===== config.mk =====
export PLATFORM = ihp-sg13g2
export DESIGN_NAME = pf_pool_addr_fsm
export DESIGN_NICKNAME = d
export VERILOG_FILES = /design/src/rtl/pf_pkg.sv /design/src/rtl/pf_delay_line.sv /design/src/rtl/pf_pool_addr_fsm.sv
export SDC_FILE = /design/constraint.sdc
export NUM_CORES = 1
export LEC_CHECK = 0
export ABC_AREA = 1
export BUFFER_PORTS_ARGS = -buffer_cell sg13g2_buf_2
export CAP_MARGIN = 25
export CORE_MARGIN = 18
export CORE_UTILIZATION = 65
export CTS_CLUSTER_DIAMETER = 150
export CTS_CLUSTER_SIZE = 6
export DETAILED_ROUTE_END_ITERATION = 10
export PLACE_DENSITY_LB_ADDON = 0.15
export SLEW_MARGIN = 20
export SYNTH_ARGS = -nofsm -noshare
export SYNTH_HDL_FRONTEND = slang
export SYNTH_SLANG_ARGS = --single-unit

===== constraint.sdc =====
create_clock -name clk -period 4.74 [get_ports clk]
set_clock_uncertainty 0.2 [all_clocks]
set_input_delay 0.948 -clock clk [delete_from_list [all_inputs] [get_ports clk]]
set_output_delay 0.948 -clock clk [all_outputs]
set_load 0.01 [all_outputs]

===== src/rtl/pf_pkg.sv =====
// Shared encodings for the pooling address generator: op codes, control codes and FSM states.
package pf_pkg;

    localparam logic [1:0] AVG = 2'b00;
    localparam logic [1:0] MIN = 2'b01;
    localparam logic [1:0] MAX = 2'b10;

    localparam logic CYCLE       = 1'b0;
    localparam logic START_CYCLE = 1'b1;

    typedef enum logic [1:0] {
        IDLE  = 2'd0,
        RUN   = 2'd1,
        FLUSH = 2'd2,
        DONE  = 2'd3
    } pf_state_t;

endpackage


===== src/rtl/pf_delay_line.sv =====
// Fixed-depth shift register that lines up issue-time control with the compute unit's registered input.
module pf_delay_line #(
    parameter int WIDTH = 2,
    parameter int DEPTH = 2
) (
    input  logic             i_clk,
    input  logic             i_res,
    input  logic [WIDTH-1:0] i_din,
    output logic [WIDTH-1:0] o_dout
);

    logic [WIDTH-1:0] r_stage [DEPTH];

    always_ff @(posedge i_clk or posedge i_res) begin
        if (i_res) begin
            for (int i = 0; i < DEPTH; i++) r_stage[i] <= '0;
        end else begin
            r_stage[0] <= i_din;
            for (int i = 1; i < DEPTH; i++) r_stage[i] <= r_stage[i-1];
        end
    end

    assign o_dout = r_stage[DEPTH-1];

endmodule


===== src/rtl/pf_pool_addr_fsm.sv =====
// Window-order read address generator for the pooling unit.
// state | meaning: IDLE wait start | RUN one address/cycle | FLUSH dummy START + drain | DONE done pulse
module pf_pool_addr_fsm
    import pf_pkg::*;
#(
    parameter int IMG_W  = 28,
    parameter int IMG_H  = 28,
    parameter int POOL   = 2,
    parameter int ADDR_W = 10,
    parameter int RD_LAT = 1
) (
    input  logic              clk,
    input  logic              res,
    input  logic              start,
    input  logic [1:0]        op_type_in,
    output logic [ADDR_W-1:0] mem_addr,
    output logic              mem_rd_en,
    output logic              cntrl,
    output logic              din_valid,
    output logic [1:0]        op_type,
    output logic              busy,
    output logic              done
);

    localparam int OUT_W = IMG_W / POOL;
    localparam int OUT_H = IMG_H / POOL;
    localparam int KX_W  = $clog2(POOL + 1);
    localparam int OX_W  = $clog2(OUT_W + 1);
    localparam int OY_W  = $clog2(OUT_H + 1);
    localparam int FL_W  = $clog2(RD_LAT + 2);

    localparam logic [KX_W-1:0]   K_LAST    = KX_W'(POOL - 1);
    localparam logic [OX_W-1:0]   OX_LAST   = OX_W'(OUT_W - 1);
    localparam logic [OY_W-1:0]   OY_LAST   = OY_W'(OUT_H - 1);
    localparam logic [FL_W-1:0]   FL_INIT   = FL_W'(RD_LAT + 1);
    localparam logic [ADDR_W-1:0] STEP_ROW  = ADDR_W'(IMG_W);
    localparam logic [ADDR_W-1:0] STEP_WIN  = ADDR_W'(POOL);
    localparam logic [ADDR_W-1:0] STEP_WROW = ADDR_W'(IMG_W * (POOL - 1) + POOL);

    if ((IMG_W % POOL) != 0) begin : g_chk_w
        $error("IMG_W must be a multiple of POOL");
    end
    if ((IMG_H % POOL) != 0) begin : g_chk_h
        $error("IMG_H must be a multiple of POOL");
    end
    if ((1 << ADDR_W) < IMG_W * IMG_H) begin : g_chk_a
        $error("ADDR_W too small for the frame");
    end

    pf_state_t         r_state;
    logic [KX_W-1:0]   r_kx;
    logic [KX_W-1:0]   r_ky;
    logic [OX_W-1:0]   r_ox;
    logic [OY_W-1:0]   r_oy;
    logic [ADDR_W-1:0] r_row_off;
    logic [ADDR_W-1:0] r_win_base;
    logic [FL_W-1:0]   r_flush_cnt;
    logic [ADDR_W-1:0] r_mem_addr;
    logic              r_mem_rd_en;
    logic [1:0]        r_op_type;
    logic              r_busy;
    logic              r_done;

    logic [KX_W-1:0]   w_nxt_kx;
    logic [KX_W-1:0]   w_nxt_ky;
    logic [OX_W-1:0]   w_nxt_ox;
    logic [OY_W-1:0]   w_nxt_oy;
    logic [ADDR_W-1:0] w_nxt_row_off;
    logic [ADDR_W-1:0] w_nxt_base;
    logic [ADDR_W-1:0] w_nxt_addr;
    logic              w_frame_end;
    logic              w_raw_cntrl;
    logic              w_raw_valid;
    logic [1:0]        w_dly_out;

    // Nested counter advance: kx inside ky inside ox inside oy, base moved by additions only.
    always_comb begin
        w_nxt_kx      = r_kx + 1'b1;
        w_nxt_ky      = r_ky;
        w_nxt_ox      = r_ox;
        w_nxt_oy      = r_oy;
        w_nxt_row_off = r_row_off;
        w_nxt_base    = r_win_base;
        w_frame_end   = 1'b0;
        if (r_kx == K_LAST) begin
            w_nxt_kx = '0;
            if (r_ky != K_LAST) begin
                w_nxt_ky      = r_ky + 1'b1;
                w_nxt_row_off = r_row_off + STEP_ROW;
            end else begin
                w_nxt_ky      = '0;
                w_nxt_row_off = '0;
                if (r_ox != OX_LAST) begin
                    w_nxt_ox   = r_ox + 1'b1;
                    w_nxt_base = r_win_base + STEP_WIN;
                end else begin
                    w_nxt_ox   = '0;
                    w_nxt_base = r_win_base + STEP_WROW;
                    if (r_oy != OY_LAST) begin
                        w_nxt_oy = r_oy + 1'b1;
                    end else begin
                        w_nxt_oy    = '0;
                        w_nxt_base  = '0;
                        w_frame_end = 1'b1;
                    end
                end
            end
        end
        w_nxt_addr = w_nxt_base + w_nxt_row_off + ADDR_W'(w_nxt_kx);
    end

    always_ff @(posedge clk or posedge res) begin
        if (res) begin
            r_state     <= IDLE;
            r_kx        <= '0;
            r_ky        <= '0;
            r_ox        <= '0;
            r_oy        <= '0;
            r_row_off   <= '0;
            r_win_base  <= '0;
            r_flush_cnt <= '0;
            r_mem_addr  <= '0;
            r_mem_rd_en <= 1'b0;
            r_op_type   <= 2'b00;
            r_busy      <= 1'b0;
            r_done      <= 1'b0;
        end else begin
            case (r_state)
                IDLE: begin
                    r_done <= 1'b0;
                    if (start) begin
                        r_op_type   <= op_type_in;
                        r_state     <= RUN;
                        r_busy      <= 1'b1;
                        r_mem_rd_en <= 1'b1;
                        r_mem_addr  <= '0;
                    end
                end
                RUN: begin
                    r_kx       <= w_nxt_kx;
                    r_ky       <= w_nxt_ky;
                    r_ox       <= w_nxt_ox;
                    r_oy       <= w_nxt_oy;
                    r_row_off  <= w_nxt_row_off;
                    r_win_base <= w_nxt_base;
                    r_mem_addr <= w_nxt_addr;
                    if (w_frame_end) begin
                        r_state     <= FLUSH;
                        r_mem_rd_en <= 1'b0;
                        r_flush_cnt <= FL_INIT;
                    end
                end
                FLUSH: begin
                    if (r_flush_cnt == '0) begin
                        r_state <= DONE;
                        r_busy  <= 1'b0;
                        r_done  <= 1'b1;
                    end else begin
                        r_flush_cnt <= r_flush_cnt - 1'b1;
                    end
                end
                DONE: begin
                    r_done  <= 1'b0;
                    r_state <= IDLE;
                end
                default: r_state <= IDLE;
            endcase
        end
    end

    // The first FLUSH cycle is a dummy START that pushes the last window out of the compute unit.
    assign w_raw_cntrl = (((r_state == RUN) && (r_kx == '0) && (r_ky == '0)) ||
                          ((r_state == FLUSH) && (r_flush_cnt == FL_INIT))) ? START_CYCLE : CYCLE;
    assign w_raw_valid = (r_state == RUN);

    pf_delay_line #(
        .WIDTH (2),
        .DEPTH (RD_LAT + 1)
    ) u_dly (
        .i_clk  (clk),
        .i_res  (res),
        .i_din  ({w_raw_cntrl, w_raw_valid}),
        .o_dout (w_dly_out)
    );

    assign mem_addr  = r_mem_addr;
    assign mem_rd_en = r_mem_rd_en;
    assign cntrl     = w_dly_out[1];
    assign din_valid = w_dly_out[0];
    assign op_type   = r_op_type;
    assign busy      = r_busy;
    assign done      = r_done;

endmodule

==> results of run 1 <==
==> path summary, 6_finish.rpt <==
kind	endpoint	slack [ns]	cells past startpoint	from
worst max register to register	mem_addr[9]$_DFFE_PP0P_	2.30	23	r_kx[0]$_DFFE_PP0P_
worst max-delay path	mem_addr[9]$_DFFE_PP0P_	2.30	23	r_kx[0]$_DFFE_PP0P_
min in group asynchronous	r_oy[2]$_DFFE_PP0P_	0.81	2	res
worst min-delay path	u_dly.o_dout[1]$_DFF_PP0_	0.002	0	u_dly.r_stage[3]$_DFF_PP0_
max in group asynchronous	mem_addr[4]$_DFFE_PP0P_	2.85	5	res
worst min register to register	u_dly.o_dout[1]$_DFF_PP0_	0.002	0	u_dly.r_stage[3]$_DFF_PP0_
==> per-stage QoR <==
step	std cells	total power, uW	hold WS, ns	area [um^2]	setup slack (ns)
floorplan	415	1700	-0.0164	5750	2.42
global placement	449	1890	-0.0161	6010	2.44
detailed placement	449	1930	-0.0135	6010	2.34
CTS	460	2100	0.00228	6170	2.32
global route	460	2260	0.0109	6170	2.07
finish	460	2100	0.00170	6170	2.30
==> layer usage <==
| metal | vias to the layer above | track usage | part of all wire |
|---|---|---|---|
| Metal1 | 1460 | - | - |
| Metal2 | 1169 | 0.210 | 0.55 |
| Metal3 | 71 | 0.115 | 0.41 |
| Metal4 | 2 | 0 | 0.037 |
| Metal5 | - | 0 | 0.0015 |
==> flip-flops by register name, summed over array words and instances, names as in the netlist, 4 cells and up <==
| register | flops |
|---|---|
| mem_addr | 10 |
| r_row_off | 10 |
| r_win_base | 10 |
| r_ox | 4 |
| r_oy | 4 |
==> worst max-delay path: stages, from the launching register on <==
cell      delay (ns)
dfrbpq_1        0.25
nand2_2         0.14
nor2_2          0.15
buf_1           0.15
buf_1           0.20
a21o_1          0.16
nor2_1          0.07
inv_1           0.07
nand2_2         0.07
xor2_1          0.12
nand2_2         0.09
nand2_2         0.05
nand2_2         0.05
nand2_2         0.04
nand2_2         0.06
nand2_2         0.04
nand2_2         0.05
nand2_2         0.05
nand2_2         0.05
nand2_2         0.05
nand2_2         0.06
nand3_1         0.05
nand3_1         0.08
nand2_1         0.04
==> kinds of logic (layout without fill, tap and decap cells) <==
| family | after synthesis | in the layout | synth area share |
|---|---|---|---|
| flip-flops | 55 | 55 | 0.469 |
| AO/OA/AOI/OAI | 85 | 85 | 0.138 |
| XOR/XNOR | 20 | 20 | 0.0505 |
| buffers and inverters | 65 | 110 | 0.0685 |
| multiplexers | 3 | 3 | 0.00947 |
| AND/OR/NAND/NOR | 187 | 187 | 0.265 |
==> cell type report <==
| class | instances | area [um^2] |
|---|---|---|
| multi-input combinational | 295 | 2660 |
| inverter | 58 | 327 |
| clock buffer | 9 | 131 |
| sequential | 55 | 2690 |
| fill | 416 | 2320 |
| timing repair buffer | 42 | 352 |
| clock inverter | 1 | 5.44 |
==> cells in the mapped netlist, drive strengths merged <==
library cell,instances
a21o,3
nor2,61
mux2,3
o21ai,39
buf,7
nand2b,5
a21oi,43
nand3b,2
nand2,92
nand4,2
nor3,8
nand3,12
nor2b,4
and2,1
dfrbpq,55
xnor2,13
xor2,7
inv,58
==> power groups by stage <==
stage	sequential, uW	clock (uW)	combinational [uW]
floorplan	969	0	734
global placement	968	0	919
detailed placement	976	0	958
CTS	967	171	965
global route	982	187	1090
finish	966	168	965
==> cells in the final DEF, fill, tap and decap left out <==
cell            n
nand3b_1        2
xor2_1          7
buf_2          21
nor3_1          8
mux2_1          3
a21oi_1        41
buf_1          20
dfrbpq_1       55
nand2_2        21
a21oi_2         2
nand4_1         2
nor2_1         57
nand2b_1        5
nor2b_1         4
inv_1          57
and2_1          1
nand3_1        12
dlygate4sd3_1   1
inv_4           2
xnor2_1        13
nand2_1        71
buf_4           9
nor2_2          4
a21o_1          3
o21ai_1        39
==> summary by stage, run 1 <==
Clock network
The number of sinks driven by the clock tree is 55. The number of H-tree branching levels is 3. Gates resized during post-CTS repair numbered 0. The clock network latency to the later pin of the worst-skew pair is ~0.23 ns. After clock tree synthesis, the flow added hold-fix buffers numbering 1. In this run the deepest clock path goes through 2 buffers. After clock tree synthesis, the clock-pin slew on the worst setup and hold paths is 0.05 ns.

The tree is rooted in a buf_4. The CTS buffer count is 9. The number of buffers inserted by post-CTS setup repair is 0. TritonCTS built the clock tree.

STA
The share of the clock period used by the worst path is 0.515. Setup repair after global routing left no endpoint under its margin. The max-slew headroom at the worst pin is 0.902.

The final count of hold timing violations was 0. The actual slew at the worst max-slew pin is between 0.2 and 0.25 ns. The max-fanout violation count is 0. The number of setup violations in the final report is 0. Counting I/O delays and the setup requirement, the final critical path takes approximately 2.4 ns. The sum of negative setup slack is 0 ns. Timing would allow up to 0.410 GHz. The final count of pins violating max slew is 0.

Setup path
The critical-path maximum fanout is 8. The worst setup path is of the reg2reg kind. The required arrival time at the worst endpoint is approximately 4.7 ns. Data on the critical path arrives at its endpoint at approximately 2.4 ns. The type of element launching the critical path is a flop.

The category of the worst setup path capture point is a flop.

Drt
The count of vias placed by the detailed router is 2,702. The detail route stage leaves a number of antenna-violating nets equal to 0. The wire length on Metal3 is around 3.8 mm. The total DRC errors in the routed layout is 0. Summed over all nets, wire length on Metal4 after detailed routing comes to 337 um. Dividing the detail-routed wire length by the instance count gives between 15 and 20 um.

After detailed routing, the wire length on Metal2 is around 5 mm. The initial DRC count is between 150 and 200. The via count normalized by instance count is 5.87. The total wire length after detailed routing is around 9.2 mm. The first detailed-routing pass took 4 iterations.

Placement
In this run the tool buffered the top-level ports with 21 buffer cells. The HPWL after detailed placement is approximately 7.5 mm. The placer's final routability congestion estimate is approximately 0.46.

Yosys
The post-synthesis cell area is about 5700 um^2. The post-synthesis net count is 420. The Yosys warning count is 1. After technology mapping, the gate count stands at around 420. The share of synthesized area in the top cell type comes to 0.469. In this run the mean area of a mapped cell was between 10 and 15 um^2.

The largest area contributor in the netlist is dfrbpq_1. Yosys attributes the largest share of cell area to dfrbpq_1 (47%), nand2_1 (9.0%), nor2_1 (7.2%). Synthesis inferred between 50 and 60 register bits.

The number of distinct library cells after synthesis is 23. The share of the Yosys chip area taken by registers is 0.469.

Die
The floorplan step set the die width to 130 um. The placement row count is 24. The initial utilization of the core area, before any placement, comes to 0.677. The number of tap cells added at floorplan is 0.

The area of the core region is 8490 um^2. Pin placement for this block handled 22 I/O pins. The die covers approximately 17,000 um^2.

From bottom edge to top edge, the die measures 130 um.

Global route
The first global-routing pass estimated 15.4 mm of wire. The total overflow left after global routing is 0. Entering global routing, the biggest net connects 9 pins. The number of global-route vias before repair is about 2,700. In the global route stage, overall resource usage came out at 0.0782. The number of antenna violations at the first check in global routing was 0.

Power
Of the total power, the share spent switching nets is 0.366. The sequential share of power is 0.460. The switching component of the power is between 700 and 800 uW. Internal power comes to ~1300 uW. Of the total power, combinational logic draws 0.460. Dividing total power by cell area gives a power density of between 300 and 400 nW/um^2. The peak supply drop is between 3 and 4 mV. The leakage power total is 0.172 uW.

The relative contribution of the clock network to total power is 0.080.

Finish
The utilization of the core after routing is 0.726. The total inserted antenna cells is 0. The layout cell share with drive strength beyond 1 is 0.128.

The final-stage net count is 466. Compared with the post-synthesis result, the final layout area differs by 7.33%.

Min path
In this run the worst hold path is classified as reg2reg.

Status
The run finished with clean final reports.

Job
The tool flagged a number of max-cap violations equal to 0.
(Power assumes the default switching activity.)
==> run 2, diff against run 1 <==
--- a/config.mk
+++ b/config.mk
@@ -9,7 +9,7 @@
 export BUFFER_PORTS_ARGS = -buffer_cell sg13g2_buf_2
 export CAP_MARGIN = 25
 export CORE_MARGIN = 18
-export CORE_UTILIZATION = 65
+export CORE_UTILIZATION = 60
 export CTS_CLUSTER_DIAMETER = 150
 export CTS_CLUSTER_SIZE = 6
 export DETAILED_ROUTE_END_ITERATION = 10
==> constraint.sdc (replaced) <==
create_clock -name clk -period 2.48 [get_ports clk]
set_clock_uncertainty 0.2 [all_clocks]
set_input_delay 0.496 -clock clk [delete_from_list [all_inputs] [get_ports clk]]
set_output_delay 0.496 -clock clk [all_outputs]
set_load 0.01 [all_outputs]
==> run 2 against run 1 <==
  * Via count decreased by 0.89%
  * Global-route usage decreased by 0.38 points
  * Combinational power increased by 92%
  * Fmax increased by 8.8%
  * First-iteration DRC count decreased by 4.0%
  * Clock power increased by 89%
  * Clock-buffer cell count unchanged
  * Total power increased by 91%
  * Critical endpoint unchanged
  * Final area increased by 0.56%
  * Worst setup slack got worse by 2.1 ns
==> summary by stage, run 2 (synthesis gave the netlist of run 1 again) <==
Status
The flow ran to the end, and the final reports show no timing, DRC or antenna violations.

Drt
The initial DRC count is 167 (-4.0%). The total DRC errors in the routed layout is 0 (unchanged). The number of optimization iterations in the first detailed-route pass is 4 (unchanged).

The total wire length after detailed routing came to 8.98 mm (-2.2%). The remaining antenna violation count is 0 (unchanged). The count of vias placed by the detailed router is 2,678 (-0.89%). The via count normalized by instance count is 5.78 (-1.5%). The detailed-route wire length per cell was 19.4 um (-2.8%).

Die
The area of the die is 17,900 um^2 (+6.0%). The number of tap cells added at floorplan came to 0 (unchanged). The initial core utilization is 0.624 (-0.0527). The number of primary I/O pins is 22 (unchanged). The chip width came to 134 um (+3.0%). The vertical die dimension is 134 um (+3.0%). The area of the core region is 9210 um^2 (+8.4%). The placement row count is 25 (+4.2%).

Global route
The pin count of the biggest net entering global routing is 9 (unchanged). The number of global-route vias before repair is 2,679 (+0.37%). The first-pass GRT wire length is 15.2 mm (-1.7%).

The number of antenna violations at the first check in global routing is 0 (unchanged). The total overflow reported by the global router was 0 (unchanged). The combined global-route utilization of all metal layers is 0.0744 (-0.00377).

Finish
The count of fill cells added during filler insertion is 469 (+13%). Leaving out fill and tap cells, the most frequent cells in the layout are nand2_1 (70), inv_1 (57), nor2_1 (56). The final design instance area without fill was 6200 um^2 (+0.56%). The register area is 2700 um^2 (+0.13%). The most common library cell in the layout ignoring fill and taps is nand2_1. The number of non-filler instances in the completed layout was 463 (+0.65%). The combined area of the multi-input logic cells came to 2670 um^2 (+0.27%). The total inserted antenna cells is 0 (unchanged). The synthesis-to-finish area growth is 7.93%. The final-stage net count is 469 (+0.64%). The layout cell share with drive strength beyond 1 came to 0.138 (+0.00997).

Setup path
The reg-to-reg endpoint is mem_addr[9]$_DFFE_PP0P_. The worst setup path is launched from a flop. The signal arrival time at the worst endpoint is 2.16 ns (-0.20 ns).

The worst setup path is of the reg2reg kind. The cell type with the highest occurrence count on the critical path is nand2_2. The required arrival time at the worst endpoint came to 2.40 ns (-2.26 ns).

Walking the worst path, the cells encountered are nand2_2 -> nor2_2 -> buf_1 -> nand3b_1 -> o21ai_1 -> xnor2_1 -> nand2_1 -> nand2_1 -> nand2_2 -> nand2_2 -> nand2_2 -> nand2_2 -> nand2_2 -> nand2_2 -> nand2_2 -> nand2_2 -> nand2_2 -> nand3_1 -> nand3_1 -> nand2_1. The category of the worst setup path capture point is a flop. The depth of the worst register-to-register path was 20 (-13%). The critical-path maximum fanout is 8 (unchanged). The launching point of the worst reg2reg path is r_kx[0]$_DFFE_PP0P_. The delay of the slowest cell on the worst path is 0.25 ns (about the same).

The largest individual stage delay along the critical path comes from the cell dfrbpq_1. The worst setup slack for register-to-register paths is 0.24 ns (-2.06 ns).

STA
The number of setup violations in the final report is 0 (unchanged). The final count of pins violating max slew is 0 (unchanged). The actual slew at the worst max-slew pin is 0.329 ns (+0.0839 ns). The share of the clock period used by the worst path is 0.904 (+0.389).

The highest attainable clock frequency is 0.446 GHz (+8.8%). The sum of negative setup slack is 0 ns (unchanged). The max-fanout violation count is 0 (unchanged). The max-slew headroom at the worst pin is 0.869 (-0.0334). Setup repair after global routing left no endpoint under its margin. The minimum period implied by the final worst setup slack was 2.24 ns (-0.198 ns).

The final count of hold timing violations was 0 (unchanged).

Placement
The post-detailed-placement half-perimeter wirelength is 7.33 mm (-2.4%). The number of cells in the design after placement is 450 (+0.22%). The placer's final routability congestion estimate is 0.438 (-4.3%). The number of port buffers came to 21 (unchanged).

The placed cell area is 6020 um^2 (+0.15%).

Min path
The worst hold path terminates at u_dly.o_dout[1]$_DFF_PP0_. The cell depth of the worst hold path came to 0 (unchanged). The path class of the tightest hold or removal check is reg2reg. The worst hold path startpoint is u_dly.r_stage[3]$_DFF_PP0_.

Clock network
The maximum count of clock buffers along a single path is 2 (unchanged). The CTS clock-pin slew for the worst setup and hold paths is 0.05 ns (about the same). The clock network latency to the later pin of the worst-skew pair was 0.24 ns (about the same). TritonCTS built the clock tree. The cell chosen for the clock root is buf_4. The number of sinks driven by the clock tree is 55 (unchanged). The number of H-tree branching levels is 3 (unchanged). The CTS buffer count was 9 (unchanged).

Job
The count of maximum capacitance violations is 0 (unchanged).

Power
The power per cell area is 647 nW/um^2 (+90%). The peak supply drop is 10.3 mV (+230%). The leakage power total is 0.218 uW (+27%).
[run 2: cell types whose count changed in the layout (fill, tap and decap cells not counted), sizes merged]
| cell | before | now |
|---|---|---|
| buf | 50 | 53 |
[run 2: final cells by class]
| type | count | share of cell area |
|---|---|---|
| inverters | 58 | 0.0527 |
| repair buffers | 45 | 0.0606 |
| clock buffers | 9 | 0.0211 |
| clock inverters | 1 | 0.000878 |
| multi-input cells | 295 | 0.430 |
| flip-flops and latches | 55 | 0.435 |
[run 2: timing repair]
item / in CTS / in global routing
hold buffers: 1 / 0
endpoints found under the setup margin: 0 / 2
hold endpoints to repair: 1 / 0
resized for setup: 0 / 4
setup buffers: 0 / 2
[run 2: metal layers]
metal,routed length [um],track usage,vias to the layer above
Metal3,4010,0.117,32
Metal1,-,-,1456
Metal4,186,0,0
Metal5,0,0,-
Metal2,4780,0.189,1190
[run 2: metrics by stage]
| step | utilization | setup slack (ns) | hold slack, ns | total power [uW] |
|---|---|---|---|---|
| 2_1_floorplan | - | 0.505 | -0.0164 | 3260 |
| 3_5_place_dp | 0.654 | 0.180 | -0.0158 | 3680 |
| 4_1_cts | 0.671 | 0.172 | 0.00690 | 4000 |
| 6_report | 0.673 | 0.237 | 0.00498 | 4010 |
| 3_3_place_gp | 0.654 | 0.245 | -0.0159 | 3620 |
| 5_1_grt | 0.673 | 0.00510 | 0.0120 | 4340 |
[run 2: where the power goes]
| part | internal [uW] | switching, uW | total (uW) |
|---|---|---|---|
| combinational | 726 | 1130 | 1850 |
| sequential | 1700 | 150 | 1840 |
| clock | 135 | 183 | 318 |
[run 2: worst max-delay path by stage]
stage / startpoint / to / slack (ns)
after floorplan: r_kx[0]$_DFFE_PP0P_ / mem_addr[9]$_DFFE_PP0P_ / 0.50
after global placement: r_win_base[1]$_DFFE_PP0P_ / mem_addr[9]$_DFFE_PP0P_ / 0.25
after detailed placement: r_win_base[1]$_DFFE_PP0P_ / mem_addr[9]$_DFFE_PP0P_ / 0.18
after CTS: r_win_base[1]$_DFFE_PP0P_ / mem_addr[9]$_DFFE_PP0P_ / 0.17
after global routing: r_kx[0]$_DFFE_PP0P_ / mem_addr[9]$_DFFE_PP0P_ / 0.005
final: r_kx[0]$_DFFE_PP0P_ / mem_addr[9]$_DFFE_PP0P_ / 0.24
[run 2: critical path, delay by kind of cell (launching register included)]
family | cells | cell delay (ns)
AO/OA/AOI/OAI | 1 | 0.12
XOR/XNOR | 1 | 0.15
AND/OR/NAND/NOR | 17 | 1.20
flip-flops | 1 | 0.25
buffers and inverters | 1 | 0.19
==> run 3, diff against run 2 <==
--- a/config.mk
+++ b/config.mk
@@ -9,7 +9,7 @@
 export BUFFER_PORTS_ARGS = -buffer_cell sg13g2_buf_2
 export CAP_MARGIN = 25
 export CORE_MARGIN = 18
-export CORE_UTILIZATION = 60
+export CORE_UTILIZATION = 65
 export CTS_CLUSTER_DIAMETER = 150
 export CTS_CLUSTER_SIZE = 6
 export DETAILED_ROUTE_END_ITERATION = 10
==> constraint.sdc (replaced) <==
create_clock -name clk -period 2.64 [get_ports clk]
set_clock_uncertainty 0.2 [all_clocks]
set_input_delay 0.528 -clock clk [delete_from_list [all_inputs] [get_ports clk]]
set_output_delay 0.528 -clock clk [all_outputs]
set_load 0.01 [all_outputs]
==> run 3 against run 2 <==
  * Global-route usage rose by 0.54 points
  * Final area decreased by 0.59%
  * Register-to-register slack better by 0.05 ns
  * Final cell count fell by 0.43%
  * Clock-buffer cell count is the same
  * Sequential share of layout area rose by 0.20 points
  * First-iteration DRC count unchanged
  * Fmax decreased by 4.7%
  * Largest cell class unchanged
  * Largest power group is now sequential cells
==> summary by stage, run 3 (synthesis gave the netlist of run 1 again) <==
STA
The highest attainable clock frequency came to 0.425 GHz (-4.7%). The final count of hold timing violations came to 0 (unchanged). The number of setup violations in the final report was 0 (unchanged). The minimum period implied by the final worst setup slack is 2.35 ns (+0.111 ns). The sum of negative setup slack is 0 ns (unchanged). The final count of pins violating max slew is 0 (unchanged). The max-fanout violation count is 0 (unchanged). Setup repair after global routing left no endpoint under its margin. The actual slew at the worst max-slew pin came to 0.274 ns (-0.0550 ns). The final critical-path setup slack is 0.286 ns (+0.0493 ns).

The share of the clock period used by the worst path was 0.892 (-0.0129). The max-slew headroom at the worst pin is 0.891 (+0.0220).

Drt
The initial DRC count is 167 (unchanged). The total DRC errors in the routed layout is 0 (unchanged). The remaining antenna violation count is 0 (unchanged). The detailed-route wire length per cell is 20.4 um (+5.1%). The total wire length after detailed routing is 9.40 mm (+4.7%). The via count normalized by instance count was 5.86 (+1.3%). The number of optimization iterations in the first detailed-route pass is 4 (unchanged). The count of vias placed by the detailed router is 2,700 (+0.82%).

Setup path
The critical-path maximum fanout came to 4 (-4). STA classifies the critical path startpoint as a flop. The setup path with the least slack is of type reg2reg. The required arrival time at the worst endpoint was 2.56 ns (+0.16 ns). The signal arrival time at the worst endpoint is 2.27 ns (+0.11 ns). The category of the worst setup path capture point is a flop.

Clock network
The number of H-tree branching levels is 3 (unchanged). The hold buffer count at cts came to 0 (-1). The cell chosen for the clock root is buf_4. The maximum count of clock buffers along a single path is 2 (unchanged).

The number of sinks driven by the clock tree came to 55 (unchanged). The CTS buffer count is 9 (unchanged). The CTS tree is built. The number of buffers inserted by post-CTS setup repair is 0 (unchanged).

The CTS clock-pin slew for the worst setup and hold paths came to 0.05 ns (about the same). The clock network latency to the later pin of the worst-skew pair is 0.23 ns (about the same). The number of gates resized after CTS came to 0 (unchanged).

Die
The vertical die dimension came to 130 um (-2.9%). The area of the core region is 8490 um^2 (-7.8%). The area of the die is 16,900 um^2 (-5.7%). The chip width was 130 um (-2.9%). The number of tap cells added at floorplan is 0 (unchanged).

The initial core utilization is 0.677 (+0.0527). The number of primary I/O pins is 22 (unchanged). The placement row count was 24 (-4.0%).

Power
The peak supply drop came to 7.63 mV (-26%). The power per cell area is 611 nW/um^2 (-5.7%). The leakage power total came to 0.180 uW (-17%).

Min path
The tightest min-delay check is of the reg2reg type.

Placement
The number of port buffers was 21 (unchanged). The placer's final routability congestion estimate is 0.458 (+4.5%). The post-detailed-placement half-perimeter wirelength was 7.59 mm (+3.5%). The worst setup timing slack at the placement stage is 0.297 ns (+0.117 ns).

Finish
Leaving out fill and tap cells, the most frequent cell in the layout is nand2_1. Compared with the post-synthesis result, the final layout area differs by 7.29%. The top cell types in the final layout, fill and taps aside, are nand2_1 (71), inv_1 (57), nor2_1 (57). The layout cell share with drive strength beyond 1 is 0.128 (-0.0102). The final-stage net count is 467 (-0.43%).

The total inserted antenna cells was 0 (unchanged).

Global route
The total overflow reported by the global router is 0 (unchanged). The number of antenna violations at the first check in global routing is 0 (unchanged). The number of global-route vias before repair is 2,721 (+1.6%). The combined global-route utilization of all metal layers is 0.0798 (+0.00537). The first-pass GRT wire length is 15.8 mm (+4.2%). The pin count of the biggest net entering global routing is 9 (unchanged).

Job
The count of maximum capacitance violations is 0 (unchanged).

Status
The flow ran to the end, and the final reports show no timing, DRC or antenna violations.
## run 3: cell count changes in the layout (fill, tap and decap cells not counted), sizes merged
| cell | before | now |
|---|---|---|
| buf | 53 | 52 |
| dlygate4sd3 | 1 | 0 |
## run 3: path summary, 6_finish.rpt
check                                            from                         to  slack [ns]  depth (start not counted)
max                               r_ox[0]$_DFFE_PP0P_    mem_addr[9]$_DFFE_PP0P_        0.29                         23
max reg2reg                       r_ox[0]$_DFFE_PP0P_    mem_addr[9]$_DFFE_PP0P_        0.29                         23
min reg2reg                u_dly.r_stage[3]$_DFF_PP0_  u_dly.o_dout[1]$_DFF_PP0_       0.003                          0
min                        u_dly.r_stage[3]$_DFF_PP0_  u_dly.o_dout[1]$_DFF_PP0_       0.003                          0
min in group asynchronous                         res        r_kx[1]$_DFFE_PP0P_        0.47                          2
max in group asynchronous                         res   r_row_off[5]$_DFFE_PP0P_        1.24                          4
## run 3: layout make-up
| cell class | instances | area (um^2) |
|---|---|---|
| Fill cell | 396 | 2330 |
| Clock inverter | 1 | 5.44 |
| Inverter | 58 | 327 |
| Multi-Input combinational cell | 295 | 2660 |
| Sequential cell | 55 | 2690 |
| Timing Repair Buffer | 43 | 350 |
| Clock buffer | 9 | 131 |
## run 3: power by group
group | internal [uW] | total, uW | switching (uW)
registers | 1590 | 1740 | 148
clock network | 127 | 297 | 170
logic | 666 | 1730 | 1060
total | 2380 | 3760 | 1380
## run 3: stage by stage
| stage | instances | hold WS (ns) | utilization | power, uW | cell area [um^2] |
|---|---|---|---|---|---|
| 6_report | 461 | 0.00313 | 0.726 | 3760 | 6170 |
| 3_5_place_dp | 451 | -0.0100 | 0.710 | 3480 | 6030 |
| 5_1_grt | 461 | 0.0101 | 0.726 | 4050 | 6170 |
| 4_1_cts | 461 | 0.00267 | 0.726 | 3770 | 6170 |
| 3_3_place_gp | 451 | -0.0163 | 0.710 | 3390 | 6030 |
| 2_1_floorplan | 415 | -0.0164 | - | 3060 | 5750 |
## run 3: worst max-delay path, stage by stage, from the launching register on
cell      delay [ns]
dfrbpq_1        0.21
nand2_1         0.14
nor2_2          0.13
nand2_1         0.13
nand2_1         0.10
nand2_2         0.08
nand2_1         0.07
nand3_1         0.16
o21ai_1         0.22
nand2_2         0.09
nand2_2         0.05
nand2_2         0.06
nand2_2         0.04
nand2_2         0.06
nand2_2         0.04
nand2_2         0.06
nand2_2         0.04
nand2_2         0.05
nand2_2         0.05
nand2_2         0.06
nand2_1         0.04
nand2_1         0.05
nand3_1         0.04
nand2_1         0.04
## run 3: layer usage
layer	up-vias	wire length (um)	GRT usage
Metal5	-	15	0
Metal4	2	382	0
Metal3	72	4020	0.120
Metal2	1177	4980	0.211
Metal1	1449	-	-
